**src/rtl/pipeline_processor_pkg.sv**
```systemverilog
// Shared opcodes, instruction field positions and stage bundles
// for the 4-stage ADD/SUB/LOAD pipeline.
package pipeline_processor_pkg;

  localparam logic [5:0] OP_ADD  = 6'b000000;
  localparam logic [5:0] OP_SUB  = 6'b000001;
  localparam logic [5:0] OP_LOAD = 6'b000010;

  localparam int OP_HI  = 31;
  localparam int OP_LO  = 26;
  localparam int RS_HI  = 25;
  localparam int RS_LO  = 21;
  localparam int RT_HI  = 20;
  localparam int RT_LO  = 16;
  localparam int RD_HI  = 15;
  localparam int RD_LO  = 11;
  localparam int IMM_HI = 15;
  localparam int IMM_LO = 0;

  typedef struct packed {
    logic        valid;
    logic [31:0] instr;
  } if_id_t;

  // fwd_a/fwd_b select the EX/WB value for the operand in EX
  typedef struct packed {
    logic        valid;
    logic [5:0]  op;
    logic [4:0]  dest;
    logic [31:0] opa;
    logic [31:0] opb;
    logic [31:0] imm;
    logic        fwd_a;
    logic        fwd_b;
  } id_ex_t;

  typedef struct packed {
    logic        valid;
    logic [4:0]  dest;
    logic [31:0] value;
  } ex_wb_t;

  function automatic logic [31:0] sext16(input logic [15:0] v);
    return {{16{v[15]}}, v};
  endfunction

  // Read-only data memory contents: word i holds 0x100 + i
  function automatic logic [31:0] dmem_word(
    input logic [31:0] addr,
    input int unsigned depth
  );
    logic [31:0] idx;
    idx = addr & (depth - 1);
    return 32'h100 + idx;
  endfunction

endpackage

```
**src/rtl/pipeline_regfile.sv**
```systemverilog
// 2R1W register file, r0 hardwired to zero, write-first bypass,
// asynchronous reset loads R[i] = i.
module pipeline_regfile
  import pipeline_processor_pkg::*;
#(
  parameter int REG_COUNT = 32
) (
  input  logic        clk,
  input  logic        rst_n,
  input  logic [4:0]  ra_a,
  input  logic [4:0]  ra_b,
  output logic [31:0] rd_a,
  output logic [31:0] rd_b,
  input  logic        we,
  input  logic [4:0]  wa,
  input  logic [31:0] wd
);

  logic [31:0] regs_q [REG_COUNT];
  logic [31:0] regs_d [REG_COUNT];

  always_comb begin
    regs_d = regs_q;
    if (we && wa != 5'd0) regs_d[wa] = wd;
  end

  always_ff @(posedge clk or negedge rst_n) begin
    if (!rst_n) begin
      for (int i = 0; i < REG_COUNT; i++)
        regs_q[i] <= 32'(i);
    end else begin
      regs_q <= regs_d;
    end
  end

  always_comb begin
    rd_a = regs_q[ra_a];
    rd_b = regs_q[ra_b];
    if (we && wa == ra_a) rd_a = wd;
    if (we && wa == ra_b) rd_b = wd;
    if (ra_a == 5'd0) rd_a = '0;
    if (ra_b == 5'd0) rd_b = '0;
  end

endmodule

```
**src/rtl/pipeline_processor.sv**
```systemverilog
// IF/ID/EX/WB datapath executing ADD, SUB and LOAD.
// Define PIPE_FWD_EN to enable EX/WB -> EX operand forwarding.
module pipeline_processor
  import pipeline_processor_pkg::*;
#(
  parameter int REG_COUNT  = 32,
  parameter int DMEM_DEPTH = 16
) (
  input  logic        clk,
  input  logic        reset,
  input  logic [31:0] instruction,
  output logic [31:0] result
);

  if_id_t      if_id_q, if_id_d;
  id_ex_t      id_ex_q, id_ex_d;
  ex_wb_t      ex_wb_q, ex_wb_d;
  logic [31:0] result_q, result_d;

  logic [5:0]  id_op;
  logic [4:0]  id_rs, id_rt, id_rd;
  logic        id_known;
  logic [31:0] rf_a, rf_b;
  logic [31:0] ex_a, ex_b, ex_val;

  pipeline_regfile #(
    .REG_COUNT(REG_COUNT)
  ) u_rf (
    .clk  (clk),
    .rst_n(reset),
    .ra_a (id_rs),
    .ra_b (id_rt),
    .rd_a (rf_a),
    .rd_b (rf_b),
    .we   (ex_wb_q.valid),
    .wa   (ex_wb_q.dest),
    .wd   (ex_wb_q.value)
  );

  always_comb begin
    if_id_d.valid = 1'b1;
    if_id_d.instr = instruction;
  end

  always_comb begin
    id_op = if_id_q.instr[OP_HI:OP_LO];
    id_rs = if_id_q.instr[RS_HI:RS_LO];
    id_rt = if_id_q.instr[RT_HI:RT_LO];
    id_rd = if_id_q.instr[RD_HI:RD_LO];
    id_known = (id_op == OP_ADD) ||
               (id_op == OP_SUB) ||
               (id_op == OP_LOAD);
    id_ex_d       = '0;
    id_ex_d.valid = if_id_q.valid && id_known;
    id_ex_d.op    = id_op;
    id_ex_d.dest  = (id_op == OP_LOAD) ? id_rt : id_rd;
    id_ex_d.opa   = rf_a;
    id_ex_d.opb   = rf_b;
    id_ex_d.imm   = sext16(if_id_q.instr[IMM_HI:IMM_LO]);
`ifdef PIPE_FWD_EN
    // Current ID/EX occupant will sit in EX/WB when this one reaches EX
    id_ex_d.fwd_a = id_ex_q.valid && id_ex_q.dest != 5'd0 &&
                    id_ex_q.dest == id_rs;
    id_ex_d.fwd_b = id_ex_q.valid && id_ex_q.dest != 5'd0 &&
                    id_ex_q.dest == id_rt;
`else
    id_ex_d.fwd_a = 1'b0;
    id_ex_d.fwd_b = 1'b0;
`endif
  end

  always_comb begin
    ex_a = id_ex_q.fwd_a ? ex_wb_q.value : id_ex_q.opa;
    ex_b = id_ex_q.fwd_b ? ex_wb_q.value : id_ex_q.opb;
    unique case (1'b1)
      (id_ex_q.op == OP_ADD): ex_val = ex_a + ex_b;
      (id_ex_q.op == OP_SUB): ex_val = ex_a - ex_b;
      default:
        ex_val = dmem_word(ex_a + id_ex_q.imm, DMEM_DEPTH);
    endcase
    ex_wb_d.valid = id_ex_q.valid;
    ex_wb_d.dest  = id_ex_q.dest;
    ex_wb_d.value = ex_val;
  end

  always_comb begin
    result_d = result_q;
    if (ex_wb_q.valid) result_d = ex_wb_q.value;
  end

  always_ff @(posedge clk or negedge reset) begin
    if (!reset) begin
      if_id_q  <= '0;
      id_ex_q  <= '0;
      ex_wb_q  <= '0;
      result_q <= '0;
    end else begin
      if_id_q  <= if_id_d;
      id_ex_q  <= id_ex_d;
      ex_wb_q  <= ex_wb_d;
      result_q <= result_d;
    end
  end

  assign result = result_q;

endmodule

```
**config.mk**
```make
export PLATFORM = ihp-sg13g2
export DESIGN_NAME = pipeline_processor
export DESIGN_NICKNAME = d
export VERILOG_FILES = /design/src/rtl/pipeline_processor_pkg.sv /design/src/rtl/pipeline_regfile.sv /design/src/rtl/pipeline_processor.sv
export SDC_FILE = /design/constraint.sdc
export NUM_CORES = 2
export LEC_CHECK = 0
export BUFFER_PORTS_ARGS = -buffer_cell sg13g2_buf_2
export CAP_MARGIN = 40
export CORE_AREA = 25 25 548 551
export CTS_BUF_LIST = sg13g2_buf_4
export DETAILED_ROUTE_END_ITERATION = 10
export DIE_AREA = 0 0 573 576
export PLACE_DENSITY = 0.64
export SKIP_CTS_REPAIR_TIMING = 1
export SYNTH_ARGS = -nofsm -noshare
export SYNTH_HDL_FRONTEND = slang
export SYNTH_SLANG_ARGS = --single-unit
```
**constraint.sdc**
```tcl
create_clock -name clk -period 5.17 [get_ports clk]
set_input_delay 0.2585 -clock clk [delete_from_list [all_inputs] [get_ports clk]]
set_output_delay 0.2585 -clock clk [all_outputs]
set_load 0.1 [all_outputs]
```
==> impl_metrics.env <==
export IMPL_run_status="finished, violations left"
export IMPL_violations="max-fanout violations"
export IMPL_grt_max_degree=17
export IMPL_path_class="reg -> reg"
export IMPL_tightest_slew_ns=1.075
export IMPL_r2r_end="ex_wb_q[26]"
export IMPL_ant_nets=0
export IMPL_netSwitchingPower_uw=3271
export IMPL_htreeDepth=5
export IMPL_grtUsagemetal3=0.1834
export IMPL_core_um2=272400
export IMPL_final_hold_violation_count=0
export IMPL_numCtsBuffers=256
export IMPL_synthDistinctLibCells=39
export IMPL_die_h_um=576
export IMPL_ys_seq_area_frac=0.5014
export IMPL_power_frac_seq=0.676
export IMPL_path_cells="nor4_1 -> buf_1 -> nand2_1 -> buf_1 -> buf_1 -> a221oi_1 -> and4_1 -> nor2_1 -> a221oi_1 -> a221oi_1 -> nand3b_1 -> a21oi_2 -> o21ai_1 -> a21o_2 -> and4_1 -> or3_1"
export IMPL_synth_seq_cells=1168
export IMPL_use_metal2=0.2247
export IMPL_p_sw_frac=0.1786
export IMPL_hold_end="ex_wb_q[35]"
export IMPL_syn_nets=4903
export IMPL_route_detailed_drc=0
export IMPL_grt_pass1_vias=44590
export IMPL_max_stage_delay_ns=0.32
export IMPL_routabilityCongestion=0.4932
export IMPL_tapCellCount=0
export IMPL_yosys_area_top_type="dfrbpq_1"
export IMPL_clkSinkCount=1168
export IMPL_critical_path_slowest_cell="nand3b_1"
export IMPL_slew_headroom=0.5714
export IMPL_start_util=0.4189
export IMPL_synth_area_leaders="dfrbpq_1 (50%), mux4_1 (17%), mux2_1 (16%)"
export IMPL_antenna_found_initial=1
export IMPL_synth_area_um2=114100
export IMPL_drv_fanout=1
export IMPL_cp_arrival_ns=3.83
export IMPL_die_w_um=573
export IMPL_io_pins=66
export IMPL_p_leak_uw=10.11
export IMPL_drt_vias_per_instance=7.663
export IMPL_finalSetupTns_ns=0
export IMPL_routed_wl_um=270400
export IMPL_wl_per_cell_um=48.13
export IMPL_worst_setup_path_start_kind="flip-flop"
export IMPL_syn2layout_area_growth_pct=6.674
export IMPL_hp_start="ex_wb_d[35]"
export IMPL_internal_power_uw=15030
export IMPL_pwr_share_comb=0.082
export IMPL_worst_ep_required_time_ns=5.75
export IMPL_hp_class="reg -> reg"
export IMPL_clkPwrFrac=0.241
export IMPL_grt_use_total=0.1021
export IMPL_avgSynthCellArea_um2=23.44
export IMPL_clk_pin_slew_ns=0.05
export IMPL_vdd_ir_drop_worst_mv=3.207
export IMPL_skew_ns=0.04427
export IMPL_dr_first_iter_drc_count=2701
export IMPL_dpl_hpwl_um=202800
export IMPL_rr_startpoint="id_ex_q[107]"
export IMPL_final_setup_viol_count=0
export IMPL_nets=5510
export IMPL_rows=138
export IMPL_cts_max_path_buffers=4
export IMPL_drv_cap=0
export IMPL_power_density_nw_per_um2=150.4
export IMPL_endpoint_kind="flip-flop"
export IMPL_synth_top_area_share=0.5014
export IMPL_yosysWarnings=1
export IMPL_final_util=0.4469
export IMPL_min_path_cells=0
export IMPL_power_uw=18310
export IMPL_cts_root_buf="buf_4"
export IMPL_drive_gt1_frac=0.07156
export IMPL_cp_num_buf_inv=3
export IMPL_rsz0062_at_grt="no"
export IMPL_fmax_ghz=0.3074
export IMPL_dr_pass1_iters=5
export IMPL_clkLatencyLatePin_ns=0.73
export IMPL_period_needed_ns=3.253
export IMPL_final_max_slew_viol_count=0
export IMPL_io_buffers=58
export IMPL_grt_first_pass_wirelength_um=383500
export IMPL_busiest_layer="Metal2"
export IMPL_dieArea_um2=330000
export IMPL_use_metal4=0.003297
export IMPL_period_share=0.6291
export IMPL_netlist_instances=4869
export IMPL_hold_worst_slack_ns=0.1978
export IMPL_via_count=43060
export IMPL_critPathTopFamily="simple AND/OR/NAND/NOR gates"
export IMPL_critPathMaxFanout=8
export IMPL_overflow=0
export IMPL_cts_tree="done"
export IMPL_r2r_slack_ns=1.92
export IMPL_rr_worst_depth=16
power by group through the flow:
| stage | sequential (µW) | clock, µW | combinational [µW] |
|---|---|---|---|
| 2_1_floorplan | 12600 | 0 | 979 |
| 3_3_place_gp | 12600 | 0 | 1460 |
| 3_5_place_dp | 12600 | 0 | 1470 |
| 4_1_cts | 12400 | 4370 | 1470 |
| 5_1_grt | 12400 | 4760 | 1590 |
| 6_report | 12400 | 4420 | 1500 |
placed cells by master (no fill, tap or decap), types with 10 or more instances in the layout:
cell type and n:
a221oi_1 79, nor3_1 47, o21ai_1 213, nand3b_1 12
nand3_1 76, buf_1 811, mux4_1 503, nor4_1 10
or2_1 19, dfrbpq_1 1168, or3_1 10, nand4_1 14
nand2b_1 91, buf_4 272, inv_1 172, xor2_1 34
a22oi_1 71, nor2_1 218, inv_2 35, nor2b_1 35
and2_1 36, xnor2_1 61, mux2_1 1020, a21o_1 19
nand2_1 260, buf_2 72, a21oi_1 166, dlygate4sd3_1 51
final cells by class:
class | count | area, µm²
fillers | 15250 | 150700
clock buffers | 271 | 3934
multi-input cells | 3027 | 51900
tie cells | 1 | 7.258
repair buffers | 935 | 7386
inverters | 87 | 475.4
diodes | 1 | 5.443
flip-flops and latches | 1168 | 57220
clock inverters | 129 | 812.9
Yosys cell counts (all sizes together):
master     n
a21oi    171
a21o      20
nor4      13
inv       87
dfrbpq  1168
or2       19
nand3     76
mux2    1020
nand3b    12
xnor2     61
nor2b     35
nor3      49
or4        5
and2      36
and3       7
tiehi      1
buf      586
xor2      34
or3       10
nand2b    92
nand2    260
o21ai    213
nor2     220
nand4     14
and4       7
a22oi     71
mux4     503
a221oi    79
worst max-delay path by stage:
stage / start / to / slack [ns] / cells after the start
global placement: id_ex_q[103] / ex_wb_q[26] / 1.90 / 15
global route: id_ex_q[108] / ex_wb_q[26] / 1.67 / 16
detailed placement: id_ex_q[107] / ex_wb_q[26] / 1.92 / 16
CTS: id_ex_q[103] / ex_wb_q[26] / 1.89 / 15
finish: id_ex_q[107] / ex_wb_q[26] / 1.92 / 16
floorplan: id_ex_q[38] / ex_wb_q[30] / 2.66 / 21
kinds of logic after synthesis:
family / after synthesis / share of synthesized area
simple gates: 855 / 0.06278
xor+xnor: 95 / 0.01208
compound gates: 554 / 0.04980
other cells: 1 / 0.00006359
flops: 1168 / 0.5014
mux: 1523 / 0.3301
buf+inv: 673 / 0.04378
metrics by stage:
| stage | std cells | setup WS (ns) | area, µm² |
|---|---|---|---|
| final | 5619 | 1.917 | 121700 |
| after global routing | 5618 | 1.667 | 121700 |
| after CTS | 5567 | 1.889 | 120900 |
| after detailed placement | 5167 | 1.921 | 116200 |
| after global placement | 5167 | 1.898 | 116200 |
| after floorplan | 4869 | 2.663 | 114100 |
layer usage:
layer	vias to the layer above	share of wire	wire length, µm
Metal1	20740	-	-
Metal2	21150	0.47	128200
Metal3	1148	0.49	132400
Metal4	25	0.035	9514
Metal5	-	0.0011	310
sequential cells by signal, summed over array words and instances, names as in the netlist:
signal,count
u_rf.regs_q,992
id_ex_q,74
ex_wb_q,38
result,32
id_ex_d,15
ex_wb_d,6
id_rs,5
id_rt,5
if_id_q,1
(Power assumes the default switching activity.)
